--- src/rtl/memory_arbiter.sv ---
// Two-master (CPU/DMA) arbiter for a single memory bus: round-robin with DMA
// lock bursts, halt handling with timeout abort and a sticky bus_error flag.
module memory_arbiter #(
  parameter int MAX_LOCK     = 8,
  parameter int HALT_TIMEOUT = 1023
) (
  input  logic        clk,
  input  logic        reset,
  input  logic        cpu_req,
  input  logic        cpu_we,
  input  logic [23:0] cpu_address,
  input  logic [7:0]  cpu_wdata,
  output logic        cpu_ack,
  output logic [7:0]  cpu_rdata,
  input  logic        dma_req,
  input  logic        dma_we,
  input  logic [23:0] dma_address,
  input  logic [7:0]  dma_wdata,
  input  logic        dma_lock,
  output logic        dma_ack,
  output logic [7:0]  dma_rdata,
  output logic [23:0] mem_address,
  output logic [7:0]  mem_data_in,
  output logic        mem_bus_enable,
  output logic        mem_write_enable,
  input  logic [7:0]  mem_data_out,
  input  logic        mem_bus_halt,
  output logic        bus_error
);

  localparam int HCW = (HALT_TIMEOUT > 0) ? $clog2(HALT_TIMEOUT + 1) : 1;
  localparam int LCW = (MAX_LOCK > 0) ? $clog2(MAX_LOCK + 1) : 1;
  localparam logic [HCW-1:0] HALT_MAX = HCW'(HALT_TIMEOUT);
  localparam logic [LCW-1:0] LOCK_MAX = LCW'(MAX_LOCK);

  typedef enum logic {IDLE, ACCESS} state_t;

  state_t          r_state, w_state_nxt;
  logic            r_last_dma, w_last_dma_nxt;
  logic            r_lock_prev, w_lock_prev_nxt;
  logic            r_win_dma, w_win_dma_nxt;
  logic [LCW-1:0]  r_lock_count, w_lock_count_nxt;
  logic [HCW-1:0]  r_halt_count, w_halt_count_nxt;
  logic [23:0]     r_mem_address, w_mem_address_nxt;
  logic [7:0]      r_mem_data_in, w_mem_data_in_nxt;
  logic            r_mem_en, w_mem_en_nxt;
  logic            r_mem_we, w_mem_we_nxt;
  logic            r_cpu_ack, w_cpu_ack_nxt;
  logic            r_dma_ack, w_dma_ack_nxt;
  logic [7:0]      r_cpu_rdata, w_cpu_rdata_nxt;
  logic [7:0]      r_dma_rdata, w_dma_rdata_nxt;
  logic            r_bus_error, w_bus_error_nxt;

  logic w_cpu_elig, w_dma_elig, w_lock_active, w_cpu_hold, w_pick_dma, w_pick_cpu;

  assign w_cpu_elig    = cpu_req & ~r_cpu_ack;
  assign w_dma_elig    = dma_req & ~r_dma_ack;
  assign w_lock_active = r_last_dma & r_lock_prev & (r_lock_count < LOCK_MAX);
  // A live lock reserves the bus through the DMA's own ack cycle, otherwise a
  // held CPU request would always slip in before the DMA can re-request.
  assign w_cpu_hold    = w_lock_active & r_dma_ack;
  assign w_pick_dma    = w_dma_elig & (~w_cpu_elig | ~r_last_dma | w_lock_active);
  assign w_pick_cpu    = w_cpu_elig & ~w_pick_dma & ~w_cpu_hold;

  always_comb begin
    w_state_nxt       = r_state;
    w_last_dma_nxt    = r_last_dma;
    w_lock_prev_nxt   = r_lock_prev;
    w_win_dma_nxt     = r_win_dma;
    w_lock_count_nxt  = r_lock_count;
    w_halt_count_nxt  = r_halt_count;
    w_mem_address_nxt = r_mem_address;
    w_mem_data_in_nxt = r_mem_data_in;
    w_mem_en_nxt      = r_mem_en;
    w_mem_we_nxt      = r_mem_we;
    w_cpu_ack_nxt     = 1'b0;
    w_dma_ack_nxt     = 1'b0;
    w_cpu_rdata_nxt   = r_cpu_rdata;
    w_dma_rdata_nxt   = r_dma_rdata;
    w_bus_error_nxt   = r_bus_error;
    case (r_state)
      IDLE: begin
        w_mem_en_nxt = 1'b0;
        w_mem_we_nxt = 1'b0;
        if (w_pick_dma) begin
          w_state_nxt       = ACCESS;
          w_win_dma_nxt     = 1'b1;
          w_last_dma_nxt    = 1'b1;
          w_lock_prev_nxt   = dma_lock;
          w_mem_address_nxt = dma_address;
          w_mem_data_in_nxt = dma_wdata;
          w_mem_we_nxt      = dma_we;
          w_mem_en_nxt      = 1'b1;
          w_halt_count_nxt  = '0;
          if (!dma_lock)
            w_lock_count_nxt = '0;
          else if (cpu_req && (r_lock_count < LOCK_MAX))
            w_lock_count_nxt = r_lock_count + LCW'(1);
        end else if (w_pick_cpu) begin
          w_state_nxt       = ACCESS;
          w_win_dma_nxt     = 1'b0;
          w_last_dma_nxt    = 1'b0;
          w_lock_prev_nxt   = 1'b0;
          w_lock_count_nxt  = '0;
          w_mem_address_nxt = cpu_address;
          w_mem_data_in_nxt = cpu_wdata;
          w_mem_we_nxt      = cpu_we;
          w_mem_en_nxt      = 1'b1;
          w_halt_count_nxt  = '0;
        end
      end
      ACCESS: begin
        if (!mem_bus_halt || (r_halt_count == HALT_MAX)) begin
          w_state_nxt   = IDLE;
          w_mem_en_nxt  = 1'b0;
          w_mem_we_nxt  = 1'b0;
          w_cpu_ack_nxt = ~r_win_dma;
          w_dma_ack_nxt = r_win_dma;
          if (mem_bus_halt) begin
            w_bus_error_nxt = 1'b1;
            if (r_win_dma) w_dma_rdata_nxt = '1;
            else           w_cpu_rdata_nxt = '1;
          end else if (!r_mem_we) begin
            if (r_win_dma) w_dma_rdata_nxt = mem_data_out;
            else           w_cpu_rdata_nxt = mem_data_out;
          end
        end else begin
          w_halt_count_nxt = r_halt_count + HCW'(1);
        end
      end
      default: w_state_nxt = IDLE;
    endcase
  end

  always_ff @(posedge clk or negedge reset) begin
    if (!reset) begin
      r_state       <= IDLE;
      r_last_dma    <= 1'b1;
      r_lock_prev   <= 1'b0;
      r_win_dma     <= 1'b0;
      r_lock_count  <= '0;
      r_halt_count  <= '0;
      r_mem_address <= '0;
      r_mem_data_in <= '0;
      r_mem_en      <= 1'b0;
      r_mem_we      <= 1'b0;
      r_cpu_ack     <= 1'b0;
      r_dma_ack     <= 1'b0;
      r_cpu_rdata   <= '0;
      r_dma_rdata   <= '0;
      r_bus_error   <= 1'b0;
    end else begin
      r_state       <= w_state_nxt;
      r_last_dma    <= w_last_dma_nxt;
      r_lock_prev   <= w_lock_prev_nxt;
      r_win_dma     <= w_win_dma_nxt;
      r_lock_count  <= w_lock_count_nxt;
      r_halt_count  <= w_halt_count_nxt;
      r_mem_address <= w_mem_address_nxt;
      r_mem_data_in <= w_mem_data_in_nxt;
      r_mem_en      <= w_mem_en_nxt;
      r_mem_we      <= w_mem_we_nxt;
      r_cpu_ack     <= w_cpu_ack_nxt;
      r_dma_ack     <= w_dma_ack_nxt;
      r_cpu_rdata   <= w_cpu_rdata_nxt;
      r_dma_rdata   <= w_dma_rdata_nxt;
      r_bus_error   <= w_bus_error_nxt;
    end
  end

  assign cpu_ack          = r_cpu_ack;
  assign dma_ack          = r_dma_ack;
  assign cpu_rdata        = r_cpu_rdata;
  assign dma_rdata        = r_dma_rdata;
  assign mem_address      = r_mem_address;
  assign mem_data_in      = r_mem_data_in;
  assign mem_bus_enable   = r_mem_en;
  assign mem_write_enable = r_mem_we;
  assign bus_error        = r_bus_error;

endmodule

--- config.mk ---
export PLATFORM = asap7
export DESIGN_NAME = memory_arbiter
export DESIGN_NICKNAME = d
export VERILOG_FILES = /design/src/rtl/memory_arbiter.sv
export SDC_FILE = /design/constraint.sdc
export NUM_CORES = 1
export LEC_CHECK = 0
export BUFFER_PORTS_ARGS = -buffer_cell BUFx4_ASAP7_75t_R
export CAP_MARGIN = 20
export CORE_MARGIN = 2
export CORE_UTILIZATION = 50
export CORNER = TC
export CTS_CLUSTER_DIAMETER = 20
export CTS_CLUSTER_SIZE = 8
export DETAILED_ROUTE_END_ITERATION = 10
export PLACE_DENSITY = 0.77
export SLEW_MARGIN = 20
export SYNTH_ARGS = -nofsm -noshare
export SYNTH_HDL_FRONTEND = slang
export SYNTH_SLANG_ARGS = --single-unit
--- constraint.sdc ---
# times in ps, capacitances in fF
create_clock -name clk -period 325 [get_ports clk]
set_input_delay 32.5 -clock clk [delete_from_list [all_inputs] [get_ports clk]]
set_output_delay 32.5 -clock clk [all_outputs]
set_load 2 [all_outputs]
==> impl_metrics.py, run 1 <==
metrics = {
    "run": {
        "drv_cap": 0,
    },
    "detailed_routing": {
        "drtPass1Iterations": 3,
        "antenna_left": 0,
        "vias": 4923,
        "vias_per_cell": 6.838,
        "wl_per_cell_um": 2.175,
        "drc_errors": 0,
        "drt_iter0_drc": 113,
        "routed_wl_um": 1566,
    },
    "synth": {
        "async_flop_share_pct": 100.0,
        "syn_inst": 442,
        "synth_top_area_share_pct": 41.20,
        "ys_ff_latch": 71,
        "synth_area_per_cell_um2": 0.1478,
        "netlist_area_um2": 65.33,
        "synth_area_leaders": "DFFASRHQNx1 41%, OA31x2 11%, OA21x2 7.7%, AO211x2 6.1%, AND3x1 5.4%",
        "yosys_warnings": 1,
        "yosysTopAreaCell": "DFFASRHQNx1",
        "synthFlopType": "DFFASRHQNx1",
        "synth.most_common_cell": "INVx1",
        "synth.distinct_cells": 36,
        "synth.yosys.seq_area_share_pct": 41.20,
        "synth_common_cells": "72 x INVx1, 71 x DFFASRHQNx1, 49 x OA21x2, 40 x AND3x1, 40 x AO21x1",
    },
    "power": {
        "pwr-share-seq_pct": 31.4,
        "powerDensity_nw_per_um2": 16810,
        "sw_frac_of_total_pct": 36.01,
        "p_sw_uw": 510.8,
        "p_clk_share_pct": 11.7,
        "p_leak_nw": 60.63,
        "power_frac_comb_pct": 56.9,
        "intPower_uw": 907.5,
        "ir_worst_vdd_mv": 4.596,
    },
    "sta": {
        "fmax_mhz": 3214,
        "slew_violations": 0,
        "fin_crit_ps": 311.1,
        "finalSetupViolCount": 0,
        "setup_ws_ps": 13.87,
        "fin_crit_sh_pct": 95.73,
        "hold_viol": 0,
        "finClkSkew_ps": 3.734,
        "timing.setup.tns_ps": 0,
        "tightest_slew_ps": 129.1,
        "relSlewSlack_pct": 59.64,
        "rsz0062_at_grt": "false",
    },
    "finish": {
        "antenna_cells": 0,
        "drive_above_1_share_pct": 44.83,
        "syn2layout_area_growth_pct": 29.15,
        "nNetsFinal": 713,
    },
    "placement": {
        "numPortBuffers": 132,
        "dpl.hpwl_um": 1218,
        "gp_congestion": 0.5711,
        "dpl_worst_slack_ps": 15.91,
    },
    "clock_network": {
        "cts_root_buffer": "BUFx4",
        "cts_inserted_buffers": 9,
        "postCtsSetupBuffers": 0,
        "cts_tree": "done",
        "clk_pin_slew_ps": 21,
        "numClockSinks": 71,
        "cts.htree.levels": 3,
        "clockBufferDepth": 2,
        "clk_latency_ps": 62,
    },
    "global_route": {
        "grt_max_degree": 50,
        "overflow": 0,
        "grtUsageTotal_pct": 7.790,
        "grt_pass1_wl_um": 2428,
        "grt_pass1_vias": 4669,
    },
    "critical_path": {
        "cp.required_ps": 369,
        "arrival_ps": 355,
        "critical_path_class": "flip-flop to flip-flop",
        "startpoint_type": "flip-flop",
        "critical_path.max_fanout": 17,
        "worst_setup_path_end_kind": "flip-flop",
        "r2r_cells": 5,
    },
    "die": {
        "die_h_um": 15.43,
        "initial_utilization_pct": 52.04,
        "dieArea_um2": 238.1,
        "rows": 41,
        "die_x_um": 15.43,
        "io_pins": 133,
        "core_um2": 125.5,
    },
    "hold_path": {
        "hold_path.class": "primary input to asynchronous set/reset pin",
    },
    "run_status": {
        "status": "finished clean",
    },
}
==> power groups by stage <==
stage / combinational (mW) / clock [mW] / sequential [mW]
finish: 0.807 / 0.166 / 0.446
global route: 0.845 / 0.175 / 0.451
CTS: 0.814 / 0.167 / 0.446
detailed placement: 0.811 / 0 / 0.454
global placement: 0.803 / 0 / 0.452
floorplan: 0.576 / 0 / 0.449
==> cells by family (layout without fill, tap and decap cells) <==
family | after synthesis | in the layout | synth area share [%]
compound gates | 166 | 166 | 35.80
xor+xnor | 1 | 1 | 0.2455
buf+inv | 109 | 235 | 9.507
flops | 71 | 71 | 41.20
other cells | 1 | 71 | 0.06695
simple gates | 94 | 94 | 13.19
==> layout make-up <==
| class | instances | area, um2 |
|---|---|---|
| Clock buffer | 16 | 1.560 |
| Fill cell | 672 | 41.16 |
| Inverter | 72 | 3.149 |
| Multi-Input combinational cell | 261 | 32.16 |
| Sequential cell | 71 | 26.91 |
| Tap cell | 82 | 2.391 |
| Tie cell | 71 | 3.106 |
| Timing Repair Buffer | 147 | 15.09 |
==> registers in the layout, indices dropped and copies added, names as in the netlist <==
name	count
mem_bus_enable	1
cpu_rdata	8
dma_rdata	8
r_lock_count	4
r_halt_count	10
mem_data_in	8
r_state	1
r_win_dma	1
cpu_ack	1
bus_error	1
r_lock_prev	1
r_last_dma	1
mem_address	24
mem_write_enable	1
dma_ack	1
==> metal layers <==
| metal | up-vias | wire [um] | track usage (%) | share of wire, % |
|---|---|---|---|---|
| M4 | 99 | 172 | 3.626 | 11 |
| M5 | 0 | 140 | 4.886 | 8.9 |
| M3 | 311 | 751 | 15.47 | 48 |
| M2 | 2654 | 502 | 14.43 | 32 |
| M7 | - | 0 | 0 | 0 |
| M6 | 0 | 0 | 0 | 0 |
| M1 | 1859 | - | - | - |
==> per-stage QoR <==
| stage | cells | utilization (%) | power (mW) | hold slack [ps] | cell area [um2] |
|---|---|---|---|---|---|
| 3_5_place_dp | 703 | 65.89 | 1.265 | 59.73 | 82.71 |
| 6_report | 720 | 67.21 | 1.418 | 2.473 | 84.37 |
| 4_1_cts | 720 | 67.19 | 1.427 | 2.973 | 84.35 |
| 5_1_grt | 720 | 67.21 | 1.471 | 1.030 | 84.37 |
| 2_1_floorplan | 512 | - | 1.025 | 5.832 | 68.39 |
| 3_3_place_gp | 703 | 65.89 | 1.255 | 60.33 | 82.71 |
==> worst paths after layout <==
| path | endpoint | slack [ps] | start |
|---|---|---|---|
| hold / removal | mem_data_in[2]$_DFFE_PN0P_ | 2 | reset |
| setup reg to reg | mem_address[11]$_DFFE_PN0P_ | 14 | dma_ack$_DFF_PN0_ |
| max in group asynchronous | dma_rdata[4]$_DFFE_PN0P_ | 220 | reset |
| min in group clk | cpu_ack$_DFF_PN0_ | 5 | mem_bus_halt |
| hold reg to reg | dma_ack$_DFF_PN0_ | 66 | r_win_dma$_DFFE_PN0P_ |
| setup / recovery | mem_address[11]$_DFFE_PN0P_ | 14 | dma_ack$_DFF_PN0_ |
==> layout by cell type (no fill, tap or decap) <==
master and instances:
AND2x2 6, AND3x1 40, AND4x1 7, AND5x1 1
AO211x2 17, AO21x1 40, AO221x1 2, AO221x2 2
AO22x1 1, AO32x1 7, AO32x2 1, AO33x2 1
AOI211x1 5, AOI21x1 4, AOI22x1 1, BUFx10 1
BUFx2 7, BUFx3 8, BUFx4 141, BUFx4f 1
BUFx6f 5, DFFASRHQNx1 71, INVx1 72, NAND2x1 7
NOR2x1 9, NOR3x1 2, OA211x2 1, OA21x2 49
OA31x2 33, OAI21x1 1, OAI22x1 1, OR2x2 11
OR3x1 6, OR4x1 2, OR4x2 1, OR5x1 2
TIEHIx1 71, XNOR2x2 1
==> worst max-delay path: stages, from the launching register on <==
cell	delay (ps)
DFFASRHQNx1	78
AO22x1	42
OA31x2	55
NAND2x1	33
BUFx4f	41
OA31x2	39
==> timing repair <==
item	CTS	global route
hold endpoints to repair	47	0
setup endpoints to repair	0	16
resized for setup	0	1
hold buffers	1	0
Note: power is estimated with default switching activity, not from simulation.
==> run 2: changes to the inputs <==
--- a/config.mk
+++ b/config.mk
@@ -14,5 +14,5 @@
 export CTS_CLUSTER_SIZE = 8
 export DETAILED_ROUTE_END_ITERATION = 10
-export PLACE_DENSITY = 0.77
+export PLACE_DENSITY = 0.81
 export SLEW_MARGIN = 20
 export SYNTH_ARGS = -nofsm -noshare
==> constraint.sdc (replaced) <==
# times in ps, capacitances in fF
create_clock -name clk -period 325 [get_ports clk]
set_input_delay 32.5 -clock clk [delete_from_list [all_inputs] [get_ports clk]]
set_output_delay 32.5 -clock clk [all_outputs]
set_load 1 [all_outputs]
==> impl_metrics.py, run 2 (synthesized netlist as in run 1, its figures left out) <==
metrics = {
    "run_status": {
        "status": "finished clean",
    },
    "clock_network": {
        "clk_pin_slew_ps": 22,
        "ctsResizeCount": 0,
        "cts.htree.levels": 3,
        "cts_tree": "done",
        "cts_inserted_buffers": 9,
        "numClockSinks": 71,
        "hold_buffers": 0,
        "clk_latency_ps": 63,
        "clockBufferDepth": 2,
        "postCtsSetupBuffers": 0,
        "cts_root_buffer": "BUFx4",
    },
    "finish": {
        "layout.cells.non_filler": 719,
        "largest_register_ffs": 24,
        "fillerInstances": 647,
        "layout_commonest_cell": "BUFx4",
        "design_area_um2": 84.56,
        "nNetsFinal": 713,
        "syn2layout_area_growth_pct": 29.44,
        "final_cell_mix": "141 x BUFx4, 72 x INVx1, 71 x DFFASRHQNx1, 71 x TIEHIx1, 49 x OA21x2",
        "drive_above_1_share_pct": 44.74,
        "antenna_cells": 0,
    },
    "sta": {
        "relSlewSlack_pct": 41.74,
        "finalSetupViolCount": 0,
        "fmax_mhz": 3366,
        "fin_crit_ps": 297.1,
        "hold_viol": 0,
        "rsz0062_at_grt": "false",
        "tightest_slew_ps": 186.4,
        "hold_ws_ps": 2.688,
        "fin_crit_sh_pct": 91.43,
        "finClkSkew_ps": 3.574,
        "timing.setup.tns_ps": 0,
        "slew_violations": 0,
    },
    "die": {
        "die_h_um": 15.43,
        "core_um2": 125.5,
        "rows": 41,
        "die_x_um": 15.43,
        "initial_utilization_pct": 52.04,
        "io_pins": 133,
        "dieArea_um2": 238.1,
    },
    "detailed_routing": {
        "drtPass1Iterations": 4,
        "antenna_left": 0,
        "vias_per_cell": 6.917,
        "vias": 4973,
        "routed_wl_um": 1558,
        "drc_errors": 0,
        "wl_per_cell_um": 2.167,
        "drt_iter0_drc": 119,
    },
    "power": {
        "pwr-share-seq_pct": 31.1,
        "sw_frac_of_total_pct": 33.92,
        "intPower_uw": 935.5,
        "p_clk_share_pct": 14.0,
        "powerDensity_nw_per_um2": 16740,
        "ir_worst_vdd_mv": 5.245,
        "power_frac_comb_pct": 54.8,
        "p_leak_nw": 61.01,
        "p_sw_uw": 480.3,
        "power_mw": 1.416,
    },
    "critical_path": {
        "cp.required_ps": 371,
        "startpoint_type": "flip-flop",
        "critical_path.max_fanout": 19,
        "worst_setup_path_end_kind": "flip-flop",
        "arrival_ps": 343,
        "critical_path_class": "flip-flop to flip-flop",
    },
    "global_route": {
        "grt_pass1_wl_um": 2442,
        "grt_pass1_vias": 4660,
        "grtUsageTotal_pct": 7.843,
        "overflow": 0,
        "grt_max_degree": 72,
    },
    "placement": {
        "numPortBuffers": 132,
        "dpl.hpwl_um": 1200,
        "gp_congestion": 0.5616,
        "place_area_um2": 82.54,
        "dp.cells": 703,
    },
    "hold_path": {
        "hold_path.class": "primary input to flip-flop",
    },
    "run": {
        "drv_cap": 0,
    },
}
## run 2: cell types whose count changed in the layout (fill, tap and decap cells not counted), moves of 2 or more
cell    before  now
BUFx2        7    1
BUFx3        8   12
BUFx10       1    3
BUFx8        0    2
BUFx6f       5    2
## run 2: final timing paths
kind                                                   from                         end  slack, ps  cells after the start
worst min-delay path                           mem_bus_halt           cpu_ack$_DFF_PN0_          3                      2
min in group asynchronous                             reset  mem_data_in[3]$_DFFE_PN0P_          5                      2
worst max-delay path            r_halt_count[4]$_DFFE_PN0P_    dma_rdata[2]$_DFFE_PN0P_         28                      5
max in group asynchronous                             reset      r_last_dma$_DFFE_PN1P_        226                      2
worst max register to register  r_halt_count[4]$_DFFE_PN0P_    dma_rdata[2]$_DFFE_PN0P_         28                      5
worst min register to register        r_win_dma$_DFFE_PN0P_           dma_ack$_DFF_PN0_         62                      1
## run 2: worst max-delay path, cell delays in order (launching register included)
cell	delay [ps]
DFFASRHQNx1	72
OR5x1	76
NOR3x1	34
BUFx6f	37
AO211x2	35
OA21x2	21
## run 2: per-stage QoR
step                util (%)  setup WS (ps)
global route           67.36          17.07
floorplan                  -          29.97
finish                 67.36          27.87
detailed placement     65.75          29.11
global placement       65.75          38.43
CTS                    67.31          28.01
## run 2: per-layer routing
layer / wire length, um / part of all wire, % / up-vias / global-route usage [%]
M7: 0 / 0 / - / 0
M6: 0 / 0 / 0 / 0
M5: 121 / 7.8 / 0 / 4.281
M4: 201 / 13 / 95 / 3.789
M3: 738 / 47 / 372 / 15.18
M2: 497 / 32 / 2648 / 15.43
M1: - / - / 1858 / -
## run 2: layout make-up
| class | count | area, um2 | area share (%) |
|---|---|---|---|
| clock buffer | 14 | 1.881 | 2.224 |
| clock inverter | 1 | 0.07290 | 0.08621 |
| inverter | 72 | 3.149 | 3.724 |
| multi-input combinational | 261 | 32.16 | 38.03 |
| sequential | 71 | 26.91 | 31.83 |
| tap | 82 | 2.391 | 2.828 |
| tie | 71 | 3.106 | 3.672 |
| timing repair buffer | 147 | 14.89 | 17.60 |
## run 2: power groups by stage
| stage | sequential [mW] | combinational, mW | clock, mW |
|---|---|---|---|
| 2_1_floorplan | 0.449 | 0.541 | 0 |
| 3_3_place_gp | 0.447 | 0.770 | 0 |
| 3_5_place_dp | 0.449 | 0.780 | 0 |
| 4_1_cts | 0.441 | 0.783 | 0.200 |
| 5_1_grt | 0.447 | 0.816 | 0.209 |
| 6_report | 0.441 | 0.776 | 0.198 |
==> run 3: changes to the inputs <==
Settings changed: BUFFER_PORTS_ARGS -buffer_cell BUFx4_ASAP7_75t_R to not set, DONT_BUFFER_PORTS set to 1, PLACE_DENSITY 0.81 to 0.71.
==> impl_metrics.py, run 3 (synthesized netlist as in run 1, its figures left out) <==
metrics = {
    "finish": {
        "fillerInstances": 616,
        "final_cell_mix": "88 x BUFx2, 72 x INVx1, 71 x DFFASRHQNx1, 71 x TIEHIx1, 49 x OA21x2",
        "ff_latch_area_um2": 26.91,
        "largest_register_ffs": 24,
        "multi_input_area_um2": 32.16,
        "drive_above_1_share_pct": 41.04,
        "syn2layout_area_growth_pct": 18.92,
        "layout_commonest_cell": "BUFx2",
        "antenna_cells": 0,
        "layout.cells.non_filler": 679,
        "nNetsFinal": 672,
    },
    "critical_path": {
        "worst_setup_path_end_kind": "flip-flop",
        "cp.required_ps": 372,
        "critical_path_class": "flip-flop to flip-flop",
        "arrival_ps": 358,
        "critical_path.max_fanout": 29,
        "startpoint_type": "flip-flop",
    },
    "placement": {
        "numPortBuffers": 0,
        "dpl.hpwl_um": 1126,
        "gp_congestion": 0.5723,
        "dp.cells": 570,
    },
    "sta": {
        "fmax_mhz": 3218,
        "fin_crit_sh_pct": 95.62,
        "fin_crit_ps": 310.8,
        "finalSetupViolCount": 0,
        "tightest_slew_ps": 187.1,
        "hold_viol": 0,
        "timing.setup.tns_ps": 0,
        "rsz0062_at_grt": "false",
        "relSlewSlack_pct": 41.52,
        "slew_violations": 0,
        "finClkSkew_ps": 4.398,
    },
    "power": {
        "p_leak_nw": 50.40,
        "power_mw": 1.329,
        "powerDensity_nw_per_um2": 17110,
        "ir_worst_vdd_mv": 5.314,
    },
    "clock_network": {
        "cts_tree": "done",
        "clk_latency_ps": 64,
        "clockBufferDepth": 2,
        "cts.htree.levels": 3,
        "clk_pin_slew_ps": 22,
        "cts_inserted_buffers": 9,
        "numClockSinks": 71,
        "cts_root_buffer": "BUFx4",
    },
    "detailed_routing": {
        "antenna_left": 0,
        "routed_wl_um": 1619,
        "wl_per_cell_um": 2.384,
        "drt_iter0_drc": 106,
        "vias_per_cell": 7.351,
        "wl_m4_um": 207,
        "vias": 4991,
        "drc_errors": 0,
        "m3WireLength_um": 790,
        "wl_m2_um": 489,
        "drtPass1Iterations": 4,
    },
    "global_route": {
        "overflow": 0,
        "grt_max_degree": 49,
        "grt_pass1_vias": 4537,
        "grt_pass1_wl_um": 2446,
        "grtUsageTotal_pct": 7.954,
    },
    "run": {
        "drv_cap": 0,
    },
    "die": {
        "core_um2": 125.5,
        "io_pins": 133,
        "dieArea_um2": 238.1,
        "rows": 41,
        "initial_utilization_pct": 52.04,
        "die_x_um": 15.43,
        "die_h_um": 15.43,
    },
    "hold_path": {
        "hold_path.class": "primary input to flip-flop",
    },
    "run_status": {
        "status": "finished clean",
    },
}
==> run 3: per-layer routing <==
metal  share of wire [%]  GRT usage, %  vias up
M1                     -             -     1777
M3                    49         16.23      421
M7                     0             0        -
M4                    13         4.114      100
M2                    30         14.48     2693
M6                     0             0        0
M5                   8.1         4.265        0
==> run 3: power breakdown <==
| part | internal, mW | switching [mW] |
|---|---|---|
| combinational | 0.358 | 0.349 |
| sequential | 0.398 | 0.0474 |
| clock | 0.0815 | 0.0951 |
==> run 3: cell type report <==
cell class,count,share of cell area [%]
Inverter,72,4.053
Sequential cell,71,34.64
Tap cell,82,3.078
Multi-Input combinational cell,261,41.40
Clock buffer,12,1.764
Tie cell,71,3.997
Timing Repair Buffer,106,10.64
Clock inverter,4,0.4316
==> run 3: worst max-delay path: stages (launching register included) <==
cell and delay (ps):
DFFASRHQNx1 73, AO22x1 42, OA31x2 43, NAND2x1 24, BUFx6f 39, OA31x2 43, BUFx2 18
==> run 3: final timing paths <==
check | startpoint | end | slack [ps] | cells past startpoint
setup / recovery | cpu_ack$_DFF_PN0_ | mem_address[4]$_DFFE_PN0P_ | 14 | 6
hold / removal | mem_bus_halt | cpu_ack$_DFF_PN0_ | 2 | 2
setup reg to reg | cpu_ack$_DFF_PN0_ | mem_address[4]$_DFFE_PN0P_ | 14 | 6
hold reg to reg | r_lock_count[2]$_DFFE_PN0P_ | r_lock_count[2]$_DFFE_PN0P_ | 68 | 1
max in group asynchronous | reset | r_lock_count[1]$_DFFE_PN0P_ | 193 | 5
min in group asynchronous | reset | mem_write_enable$_DFFE_PN0P_ | 17 | 4
==> run 3: timing repair <==
action / CTS / global route
setup buffers: 0 / 5
hold buffers: 82 / 6
hold endpoints to repair: 126 / 6
setup endpoints to repair: 0 / 29
==> run 3: stage by stage <==
stage | worst slack, ps | cell area (um2) | hold WS (ps) | utilization (%)
6_report | 14.22 | 77.70 | 1.597 | 61.89
5_1_grt | 11.78 | 77.70 | 0.1148 | 61.89
4_1_cts | 7.565 | 76.82 | 1.566 | 61.20
3_5_place_dp | 25.42 | 69.04 | 13.43 | 54.99
3_3_place_gp | 30.57 | 69.04 | 13.17 | 54.99
2_1_floorplan | 29.97 | 68.39 | 5.832 | -
